==> config.mk <==
export PLATFORM = asap7
export DESIGN_NAME = alu32_result_stage
export DESIGN_NICKNAME = d
export VERILOG_FILES = /design/src/rtl/alu32_result_stage.sv
export SDC_FILE = /design/constraint.sdc
export NUM_CORES = 1
export LEC_CHECK = 0
export BUFFER_PORTS_ARGS = -buffer_cell BUFx2_ASAP7_75t_R
export CAP_MARGIN = 20
export CORE_MARGIN = 1
export CORE_UTILIZATION = 25
export CORNER = TC
export CTS_BUF_LIST = BUFx4_ASAP7_75t_R BUFx8_ASAP7_75t_R BUFx16f_ASAP7_75t_R
export DETAILED_ROUTE_END_ITERATION = 8
export PLACE_DENSITY = 0.48
export SLEW_MARGIN = 20
export SYNTH_ARGS = -nofsm -noshare
export SYNTH_HDL_FRONTEND = slang
export SYNTH_SLANG_ARGS = --single-unit
==> constraint.sdc <==
# times in ps, capacitances in fF
create_clock -name Clk -period 380 [get_ports Clk]
set_input_delay 76 -clock Clk [delete_from_list [all_inputs] [get_ports Clk]]
set_output_delay 76 -clock Clk [all_outputs]
set_load 2 [all_outputs]
==> src/rtl/alu32_result_stage.sv <==
// Purpose : ALU output stage: selects the unit result by opcode, derives flags, and buffers
//           {result, flags} in a main + skid register pair with valid/ready handshakes.
// Latency : 1 cycle (an entry accepted at edge N is on Out in cycle N+1); 1 entry/cycle throughput.
// Backpressure: absorbs up to two entries while OutReady=0; InReady (registered) drops once both are full.
//
// Ports:
//   Clk, Rst_n                         clock, asynchronous active-low reset
//   InValid / InReady                  upstream handshake
//   Op                                 000 AND, 001 OR, 010 XOR, 011 ADD, 100 SUB, 101 NOR, 110 SLT, 111 illegal
//   AndRes, OrRes, XorRes              logic unit results
//   SumRes, SumCout, SumOvf            adder result, carry-out, signed overflow (SUB done by the adder)
//   OutValid / OutReady                downstream handshake
//   Out, Zero, Negative, Carry,
//   Overflow, OpErr                    buffered result and its flags
//   AcceptCnt                          wrapping count of accepted entries
module alu32_result_stage #(
  parameter int DATA_W = 32,
  parameter int CNT_W  = 16
) (
  input  logic              Clk,
  input  logic              Rst_n,
  input  logic              InValid,
  output logic              InReady,
  input  logic [2:0]        Op,
  input  logic [DATA_W-1:0] AndRes,
  input  logic [DATA_W-1:0] OrRes,
  input  logic [DATA_W-1:0] XorRes,
  input  logic [DATA_W-1:0] SumRes,
  input  logic              SumCout,
  input  logic              SumOvf,
  output logic              OutValid,
  input  logic              OutReady,
  output logic [DATA_W-1:0] Out,
  output logic              Zero,
  output logic              Negative,
  output logic              Carry,
  output logic              Overflow,
  output logic              OpErr,
  output logic [CNT_W-1:0]  AcceptCnt
);

  // Entry layout: {result, zero, negative, carry, overflow, op_err}
  localparam int ENT_W = DATA_W + 5;

  typedef enum logic [1:0] {
    ST_EMPTY = 2'd0,
    ST_ONE   = 2'd1,
    ST_TWO   = 2'd2
  } state_e;

  state_e             state_q, state_d;
  logic [ENT_W-1:0]   main_q, main_d;
  logic [ENT_W-1:0]   skid_q, skid_d;
  logic               in_ready_q, in_ready_d;
  logic [CNT_W-1:0]   cnt_q, cnt_d;

  logic [DATA_W-1:0]  res;
  logic               is_sum;
  logic               op_err;
  logic [ENT_W-1:0]   new_entry;
  logic               accept;
  logic               drain;

  // Result select and flag derivation on the incoming operands.
  always_comb begin
    res    = '0;
    is_sum = 1'b0;
    op_err = 1'b0;
    case (Op)
      3'b000: res = AndRes;
      3'b001: res = OrRes;
      3'b010: res = XorRes;
      3'b011: begin res = SumRes; is_sum = 1'b1; end
      3'b100: begin res = SumRes; is_sum = 1'b1; end
      3'b101: res = ~OrRes;
      // Signed less-than: sign of (In1-In2) corrected by overflow.
      3'b110: res = {{(DATA_W-1){1'b0}}, SumRes[DATA_W-1] ^ SumOvf};
      default: op_err = 1'b1;
    endcase
    new_entry = {res, (res == '0), res[DATA_W-1], is_sum & SumCout, is_sum & SumOvf, op_err};
  end

  // in_ready_q mirrors (state != TWO); it is 0 in reset, so no accept can happen then.
  assign accept = InValid & in_ready_q;
  assign drain  = (state_q != ST_EMPTY) & OutReady;

  always_comb begin
    state_d = state_q;
    main_d  = main_q;
    skid_d  = skid_q;
    cnt_d   = cnt_q;
    if (accept) begin
      cnt_d = cnt_q + CNT_W'(1);
    end
    case (state_q)
      ST_EMPTY: begin
        if (accept) begin
          main_d  = new_entry;
          state_d = ST_ONE;
        end
      end
      ST_ONE: begin
        case ({accept, drain})
          2'b10: begin skid_d = new_entry; state_d = ST_TWO; end
          2'b01: state_d = ST_EMPTY;
          2'b11: main_d = new_entry;
          default: state_d = ST_ONE;
        endcase
      end
      ST_TWO: begin
        // Accept is impossible here (InReady=0), so only the drain matters.
        if (drain) begin
          main_d  = skid_q;
          state_d = ST_ONE;
        end
      end
      default: state_d = ST_EMPTY;
    endcase
    in_ready_d = (state_d != ST_TWO);
  end

  always_ff @(posedge Clk or negedge Rst_n) begin
    if (!Rst_n) begin
      state_q    <= ST_EMPTY;
      main_q     <= '0;
      skid_q     <= '0;
      in_ready_q <= 1'b0;
      cnt_q      <= '0;
    end else begin
      state_q    <= state_d;
      main_q     <= main_d;
      skid_q     <= skid_d;
      in_ready_q <= in_ready_d;
      cnt_q      <= cnt_d;
    end
  end

  assign {Out, Zero, Negative, Carry, Overflow, OpErr} = main_q;
  assign OutValid  = (state_q != ST_EMPTY);
  assign InReady   = in_ready_q;
  assign AcceptCnt = cnt_q;

endmodule

==> impl_metrics.csv, run 1 <==
group,metric,value,unit
drt,routed_via_density,6.73,
drt,dr.pass1.iters,4,
placement,dp_hpwl,2.25,mm
clocking,cts_max_path_buffers,2,
drt,drt_iter0_markers,167,
synth,synth_top_area_share,0.367,
placement,place_area,119,sq um
sta,max_clock_freq,2830,MHz
sta,relSlewSlack,0.555,
clocking,cts_resized,0,
drt,avgRoutedWirePerCell,2.46,microns
sta,rsz0062_at_grt,"no",
global_routing,grt_pass1_vias,7107,
die,start_util,0.254,
global_routing,grt_pass1_wl,4.22,mm
global_routing,grt_usage,0.0753,
sta,hold_violations,0,
power_and_ir_drop,p_clk_frac,0.115,
clocking,holdBufCountCts,0,
synth,netlist_area,94.0,sq um
power_and_ir_drop,switching_share,0.376,
global_routing,grt-ovfl-total,0,
sta,finalCritPeriodShare,0.930,
drt,drtAntennaViolNets,0,
final_layout,nets,1143,
drt,drc,0,
die,die_h,21.4,microns
synth,ys_ff_latch,91,
setup_path,critPathMaxFanout,3,
setup_path,crit_top_cell,"OR4x1",
die,coreArea,371,sq um
clocking,tritoncts,"done",
clocking,post-cts-setup-buffers,0,
setup_path,cp-start-kind,"flip-flop",
drt,wirelength,2.83,mm
final_layout,drive_gt1_frac,0.419,
sta,tightest_slew,142,ps
clocking,ctsRootBufferMaster,"BUFx4",
power_and_ir_drop,p_seq_frac,0.394,
die,io_pins,192,
power_and_ir_drop,total_power,1.39,mW
die,die-area,457,sq um
synth,ys.warnings.count,1,
setup_path,required,431,ps
clocking,numCtsBuffers,9,
synth,yosysSeqAreaShare,0.367,
final_layout,post-route-util,0.324,
power_and_ir_drop,powerDensity,11500,nW/um^2
final_layout,final_area,120,sq um
sta,setup_violations,0,
clocking,worstSkewPairLatency,68,ps
sta,slew_violations,0,
clocking,htree_num_levels,3,
power_and_ir_drop,combPwrFrac,0.491,
die,die_w,21.4,microns
final_layout,diodes,0,
placement,gp_congestion,0.549,
final_layout,area_growth,27.8,%
run,drv_cap,0,
setup_path,path_class,"reg2reg",
setup_path,max_stage_delay,68,ps
sta,clock_skew,5.32,ps
power_and_ir_drop,leakage,84.8,nW
setup_path,cp-end-kind,"flip-flop",
synth,yosys.area.top_type,"DFFASRHQNx1",
die,rows,71,
synth,postSynthAreaPerCell,0.134,sq um
placement,io_buffers,191,
setup_path,critPathArrivalTime,404,ps
power_and_ir_drop,switching_power,522,uW
clocking,clk_pin_slew_worst_paths,26,ps
run_status,status,"finished clean",
sta,fin_crit,353,ps
synth,synth_cell_type_count,31,
setup_path,path_cells,"OR3x1 -> OR5x1 -> OR4x1 -> OR4x1 -> OR4x1 -> NOR2x1 -> XNOR2x2",
setup_path,crit_slowest_cell,"DFFASRHQNx1",
clocking,clkSinkCount,91,
synth,synth_cells,703,
power_and_ir_drop,intPower,864,uW
sta,setup_tns,0,ps
power_and_ir_drop,ir_drop,2.22,mV
global_routing,grt_max_degree,63,
synth,synth.area.top_cells,"DFFASRHQNx1, NAND2x1, OA21x2",
min_path,hold_path.class,"in2async",
drt,vias,7747,
==> cells in the mapped netlist <==
master,number
DFFASRHQNx1,91
NAND2x1,83
AO21x1,69
INVx1,65
OA21x2,62
AND3x1,56
BUFx2,48
NOR2x1,39
XOR2x2,33
AND2x2,29
AOI221x1,16
OAI21x1,15
AO221x1,13
XNOR2x2,13
AOI21x1,10
AND4x1,8
AO22x1,8
OR3x1,8
OA211x2,6
AND5x1,5
AOI211x1,5
OR4x1,5
BUFx3,4
OR2x2,3
AO222x2,2
AO31x2,2
BUFx6f,1
INVx3,1
NOR2x2,1
OR5x1,1
TIEHIx1,1
==> worst paths after layout <==
| kind | start | to | slack [ps] | cells after the start |
|---|---|---|---|---|
| worst max-delay path | AcceptCnt[1] | AcceptCnt[15] | 27 | 7 |
| worst min-delay path | Rst_n | AcceptCnt[15] | 15 | 1 |
| worst max register to register | AcceptCnt[1] | AcceptCnt[15] | 27 | 7 |
| worst min register to register | skid_q[1] | skid_q[1] | 69 | 2 |
| max in group asynchronous | Rst_n | main_q[24] | 253 | 2 |
| min in group Clk | OutReady | state_q[1] | 27 | 2 |
==> power groups by stage <==
stage / combinational (mW) / clock, mW / sequential (mW)
after floorplan: 0.511 / 0 / 0.542
after global placement: 0.685 / 0 / 0.556
after detailed placement: 0.688 / 0 / 0.555
after CTS: 0.690 / 0.164 / 0.547
after global routing: 0.722 / 0.172 / 0.555
final: 0.681 / 0.159 / 0.546
==> critical path: cells and delay by family, from the launching register on <==
kind	cells	cell delay (ps)
and+or+nand+nor	6	244
DFF	1	68
xor gates and xnor gates	1	25
==> per-stage QoR <==
stage / hold slack [ps] / cells / setup WS [ps]
after floorplan: 54.8 / 793 / 18.0
after detailed placement: 70.0 / 1137 / 1.79
after global placement: 69.9 / 1137 / 1.61
final: 15.3 / 1151 / 26.6
after CTS: 17.3 / 1151 / 26.5
after global routing: 12.1 / 1151 / 17.6
==> metal layers <==
metal | track usage | routed length, microns
M2 | 0.174 | 1170
M3 | 0.143 | 1300
M4 | 0.0293 | 246
M5 | 0.0228 | 113
M6 | 0 | 0
M7 | 0 | 0
==> sequential cells by signal, summed over array words and instances (netlist names) <==
| register | cells |
|---|---|
| main_q | 36 |
| InReady | 1 |
| state_q | 2 |
| AcceptCnt | 16 |
| skid_q | 36 |
==> placed cells by master (no fill, tap or decap) <==
cell type    count
BUFx2          190
XNOR2x2         13
OR4x1            5
AND4x1           8
BUFx4           11
OA21x2          62
INVx1           64
AND5x1           5
BUFx10           1
XOR2x2          33
AOI21x1         10
AND2x2          29
TIEHIx1         91
OR2x2            3
AO31x2           2
NAND2x1         83
OAI21x1         15
INVx2            1
DFFASRHQNx1     91
AO221x1         13
AO21x1          68
OR5x1            1
AO21x2           1
AOI211x1         5
BUFx3           48
INVx4            1
OR3x1            8
AO222x2          2
AND3x1          56
NOR2x2           1
OA211x2          6
BUFx6f          16
INVx3            2
AOI221x1        16
AO22x1           8
NOR2x1          39
BUFx8            1
==> layout make-up <==
cell class / instances / area [sq um]
Multi-Input combinational cell: 492 / 52.5
Fill cell: 1883 / 250
Tie cell: 91 / 3.98
Inverter: 66 / 2.93
Tap cell: 142 / 4.14
Sequential cell: 91 / 34.5
Clock inverter: 2 / 0.160
Clock buffer: 12 / 1.30
Timing Repair Buffer: 255 / 20.6
==> logic make-up (layout without fill, tap and decap cells) <==
group	count (synthesis)	in the layout	share of synthesized area
simple gates	238	238	0.226
compound gates	208	208	0.254
buf+inv	119	335	0.0736
flops	91	91	0.367
xor+xnor	46	46	0.0785
other cells	1	91	0.000466
Power figures use the tool's default switching activity.
==> run 2: changes to the inputs <==
--- a/config.mk
+++ b/config.mk
@@ -12,7 +12,7 @@
 export CORNER = TC
 export CTS_BUF_LIST = BUFx4_ASAP7_75t_R BUFx8_ASAP7_75t_R BUFx16f_ASAP7_75t_R
 export DETAILED_ROUTE_END_ITERATION = 8
-export PLACE_DENSITY = 0.48
+export PLACE_DENSITY_LB_ADDON = 0.12
 export SLEW_MARGIN = 20
 export SYNTH_ARGS = -nofsm -noshare
 export SYNTH_HDL_FRONTEND = slang
==> impl_metrics.csv, run 2 (same netlist as run 1, synthesis figures left out) <==
group,metric,value,unit
global_routing,grt-ovfl-total,0,
final_layout,area_growth,29.2,%
global_routing,grt_pass1_vias,6940,
final_layout,nets,1153,
setup_path,cp-end-kind,"flip-flop",
power_and_ir_drop,leakage,86.6,nW
drt,routed_via_density,6.56,
global_routing,grt_max_degree,41,
clocking,cts_resized,0,
sta,whs,11.8,ps
die,io_pins,192,
setup_path,cp-start-kind,"flip-flop",
placement,gp_congestion,0.546,
drt,vias,7626,
clocking,htree_num_levels,3,
setup_path,reg2reg_depth,7,
global_routing,grt_pass1_wl,4.19,mm
sta,slew_violations,0,
sta,max_clock_freq,2830,MHz
sta,hold_violations,0,
final_layout,layout_commonest_cell,"BUFx2",
power_and_ir_drop,switching_power,537,uW
global_routing,grt_usage,0.0752,
sta,rsz0062_at_grt,"no",
clocking,worstSkewPairLatency,68,ps
power_and_ir_drop,powerDensity,11500,nW/um^2
sta,fin_ws,26.7,ps
clocking,post-cts-setup-buffers,0,
die,coreArea,371,sq um
setup_path,reg2reg_to,"AcceptCnt[15]",
setup_path,reg2reg_from,"AcceptCnt[0]",
final_layout,drive_gt1_frac,0.426,
die,die_h,21.4,microns
setup_path,critPathArrivalTime,407,ps
power_and_ir_drop,intPower,857,uW
clocking,ctsRootBufferMaster,"BUFx4",
clocking,holdBufCountCts,0,
final_layout,diodes,0,
drt,drt_iter0_markers,185,
final_layout,post-route-util,0.328,
power_and_ir_drop,total_power,1.39,mW
sta,setup_tns,0,ps
power_and_ir_drop,ir_drop,3.14,mV
sta,fin_crit,353,ps
drt,wirelength,2.84,mm
placement,dp_hpwl,2.29,mm
drt,drc,0,
drt,dr.pass1.iters,4,
drt,drtAntennaViolNets,0,
drt,avgRoutedWirePerCell,2.44,microns
setup_path,path_class,"reg2reg",
die,die_w,21.4,microns
sta,clock_skew,4.51,ps
clocking,cts_max_path_buffers,2,
placement,dp_slack,-5.99,ps
setup_path,rrSetupSlack,27,ps
run_status,status,"finished clean",
die,rows,71,
run,drv_cap,0,
power_and_ir_drop,p_seq_frac,0.394,
clocking,tritoncts,"done",
setup_path,critPathMaxFanout,3,
sta,tightest_slew,165,ps
sta,relSlewSlack,0.486,
sta,setup_violations,0,
die,die-area,457,sq um
clocking,clk_pin_slew_worst_paths,31,ps
clocking,clkSinkCount,91,
power_and_ir_drop,switching_share,0.385,
sta,finalCritPeriodShare,0.930,
final_layout,layout_common_cells,"BUFx2, DFFASRHQNx1, TIEHIx1, NAND2x1, AO21x1",
placement,io_buffers,191,
die,start_util,0.254,
power_and_ir_drop,combPwrFrac,0.484,
clocking,numCtsBuffers,9,
min_path,hold_path.class,"in2async",
setup_path,required,433,ps
power_and_ir_drop,p_clk_frac,0.121,
## run 2: cell type report
| class | instances | area (sq um) |
|---|---|---|
| clock buffer | 10 | 1.02 |
| fill | 1960 | 249 |
| multi-input combinational | 492 | 52.5 |
| tie | 91 | 3.98 |
| sequential | 91 | 34.5 |
| clock inverter | 6 | 0.816 |
| tap | 142 | 4.14 |
| inverter | 66 | 2.93 |
| timing repair buffer | 265 | 21.5 |
## run 2: metal layers
metal | vias up | GRT usage | routed length, microns
M1 | 2928 | - | -
M2 | 4230 | 0.182 | 1260
M3 | 366 | 0.138 | 1250
M4 | 102 | 0.0306 | 237
M5 | 0 | 0.0184 | 94
M6 | 0 | 0 | 0
M7 | - | 0 | 0
## run 2: worst max-delay path by stage
stage,start,end,slack [ps],cells past startpoint
floorplan,Op[2],main_q[4],18,10
global placement,Op[2],main_q[4],-2,10
CTS,AcceptCnt[0],AcceptCnt[15],25,7
finish,AcceptCnt[0],AcceptCnt[15],27,7
detailed placement,Op[2],main_q[4],-6,10
global route,AcceptCnt[0],AcceptCnt[15],16,7
## run 2: worst max-delay path, cell delays in order, from the launching register on
cell	delay, ps
DFFASRHQNx1	70
OR3x1	35
OR5x1	54
OR4x1	50
OR4x1	42
OR4x1	46
NOR2x1	15
XNOR2x2	25
## run 2: stage by stage
| step | std cells | cell area, sq um |
|---|---|---|
| floorplan | 793 | 97.9 |
| CTS | 1163 | 121 |
| finish | 1163 | 121 |
| global route | 1163 | 121 |
| detailed placement | 1147 | 120 |
| global placement | 1147 | 120 |
## run 2: power groups by stage
stage               logic [mW]  registers, mW  clock network, mW
floorplan                0.511          0.542                  0
global placement         0.682          0.561                  0
detailed placement       0.685          0.560                  0
CTS                      0.686          0.552              0.175
global route             0.715          0.559              0.183
finish                   0.676          0.550              0.169
==> run 3: changes to the inputs <==
--- a/config.mk
+++ b/config.mk
@@ -13,6 +13,7 @@
 export CTS_BUF_LIST = BUFx4_ASAP7_75t_R BUFx8_ASAP7_75t_R BUFx16f_ASAP7_75t_R
 export DETAILED_ROUTE_END_ITERATION = 8
 export PLACE_DENSITY_LB_ADDON = 0.12
+export RECOVER_POWER = 25
 export SLEW_MARGIN = 20
 export SYNTH_ARGS = -nofsm -noshare
 export SYNTH_HDL_FRONTEND = slang
==> impl_metrics.csv, run 3 (same netlist as run 1, synthesis figures left out) <==
group,metric,value,unit
setup_path,path_class,"reg2reg",
final_layout,layout_commonest_cell,"BUFx2",
min_path,min_path_cells,2,
setup_path,rrSetupSlack,27,ps
sta,hold_violations,0,
min_path,worstHoldStart,"OutReady",
die,io_pins,192,
drt,drtAntennaViolNets,0,
global_routing,grt_usage,0.0752,
power_and_ir_drop,powerDensity,11500,nW/um^2
setup_path,path_cells,"OR3x1 -> OR5x1 -> OR4x1 -> OR4x1 -> OR4x1 -> NOR2x1 -> XNOR2x2",
final_layout,post-route-util,0.327,
sta,relSlewSlack,0.319,
drt,avgRoutedWirePerCell,2.45,microns
sta,slew_violations,0,
sta,tightest_slew,218,ps
drt,vias,7649,
setup_path,reg2reg_depth,7,
clocking,tritoncts,"done",
global_routing,grt_pass1_vias,6940,
final_layout,area_growth,29.1,%
clocking,cts_resized,0,
die,rows,71,
die,die_w,21.4,microns
sta,clock_skew,4.60,ps
sta,fin_crit,353,ps
drt,routed_via_density,6.58,
run_status,status,"finished clean",
setup_path,reg2reg_to,"AcceptCnt[15]",
drt,wirelength,2.85,mm
power_and_ir_drop,leakage,86.4,nW
global_routing,grt_max_degree,41,
sta,finalCritPeriodShare,0.929,
drt,drc,0,
clocking,holdBufCountCts,0,
drt,dr.pass1.iters,4,
final_layout,drive_gt1_frac,0.426,
final_layout,layout_common_cells,"BUFx2, DFFASRHQNx1, TIEHIx1, NAND2x1, AO21x1",
global_routing,grt-ovfl-total,0,
global_routing,grt_pass1_wl,4.19,mm
setup_path,crit_slowest_cell,"DFFASRHQNx1",
die,start_util,0.254,
setup_path,crit_top_cell,"OR4x1",
setup_path,critical-path-top-delay-family,"simple AND/OR/NAND/NOR gates",
sta,max_clock_freq,2830,MHz
clocking,worstSkewPairLatency,68,ps
placement,io_buffers,191,
placement,gp_congestion,0.546,
setup_path,cp_num_buf_inv,0,
die,coreArea,371,sq um
clocking,clk_pin_slew_worst_paths,32,ps
run,drv_cap,0,
die,die-area,457,sq um
drt,m3_length,1.26,mm
placement,dp_hpwl,2.29,mm
setup_path,reg2reg_from,"AcceptCnt[0]",
setup_path,cp.depth,7,
clocking,numCtsBuffers,9,
drt,wl_m2,1.26,mm
setup_path,cp-end-kind,"flip-flop",
final_layout,nets,1153,
min_path,hold_path.class,"in2reg",
sta,setup_violations,0,
drt,drt_iter0_markers,173,
final_layout,diodes,0,
drt,wl_m4,240,microns
clocking,post-cts-setup-buffers,0,
setup_path,cp-start-kind,"flip-flop",
setup_path,required,433,ps
clocking,ctsRootBufferMaster,"BUFx4",
clocking,htree_num_levels,3,
setup_path,critPathArrivalTime,406,ps
sta,whs,22.6,ps
min_path,hold_path_end,"state_q[1]",
power_and_ir_drop,ir_drop,3.15,mV
setup_path,max_stage_delay,70,ps
die,die_h,21.4,microns
clocking,clkSinkCount,91,
clocking,cts_max_path_buffers,2,
setup_path,critPathMaxFanout,3,
sta,rsz0062_at_grt,"no",
==> run 3: cell types whose count changed in the layout (fill, tap and decap cells not counted) <==
| cell | before | now |
|---|---|---|
| BUFx2 | 190 | 192 |
| BUFx3 | 56 | 55 |
| BUFx6f | 19 | 18 |
==> run 3: layout make-up <==
cell class	instances	area, sq um
Multi-Input combinational cell	492	52.5
Tap cell	142	4.14
Fill cell	1961	249
Clock buffer	10	1.02
Inverter	66	2.93
Timing Repair Buffer	265	21.4
Clock inverter	6	0.816
Tie cell	91	3.98
Sequential cell	91	34.5
==> run 3: worst max-delay path by stage <==
stage	start	to	slack, ps
after detailed placement	Op[2]	main_q[4]	-6
after CTS	AcceptCnt[0]	AcceptCnt[15]	25
after floorplan	Op[2]	main_q[4]	18
after global routing	AcceptCnt[0]	AcceptCnt[15]	16
final	AcceptCnt[0]	AcceptCnt[15]	27
after global placement	Op[2]	main_q[4]	-2
==> run 3: power breakdown <==
group          internal (mW)  switching [mW]  total (mW)
clock                 0.0573           0.112       0.169
sequential             0.450          0.0995       0.550
combinational          0.349           0.326       0.675
total                  0.857           0.537        1.39
==> run 3: worst reg2reg max path, stage delays in order (launching register included) <==
cell and delay (ps):
DFFASRHQNx1 70, OR3x1 36, OR5x1 54, OR4x1 51, OR4x1 42, OR4x1 46, NOR2x1 16, XNOR2x2 25
==> run 3: per-stage QoR <==
step | setup WS [ps] | TNS (ps) | area [sq um] | instances | power, mW
6_report | 26.9 | 0 | 121 | 1163 | 1.39
5_1_grt | 15.9 | 0 | 121 | 1163 | 1.46
4_1_cts | 24.9 | 0 | 121 | 1163 | 1.41
2_1_floorplan | 18.0 | 0 | 97.9 | 793 | 1.05
3_3_place_gp | -1.75 | -2.58 | 120 | 1147 | 1.24
3_5_place_dp | -5.99 | -10.5 | 120 | 1147 | 1.24
==> run 3: routing by layer <==
metal | part of all wire | vias to the layer above | global-route usage
M6 | 0 | 0 | 0
M1 | - | 2928 | -
M5 | 0.033 | 0 | 0.0184
M3 | 0.44 | 374 | 0.138
M4 | 0.084 | 100 | 0.0306
M7 | 0 | - | 0
M2 | 0.44 | 4247 | 0.182
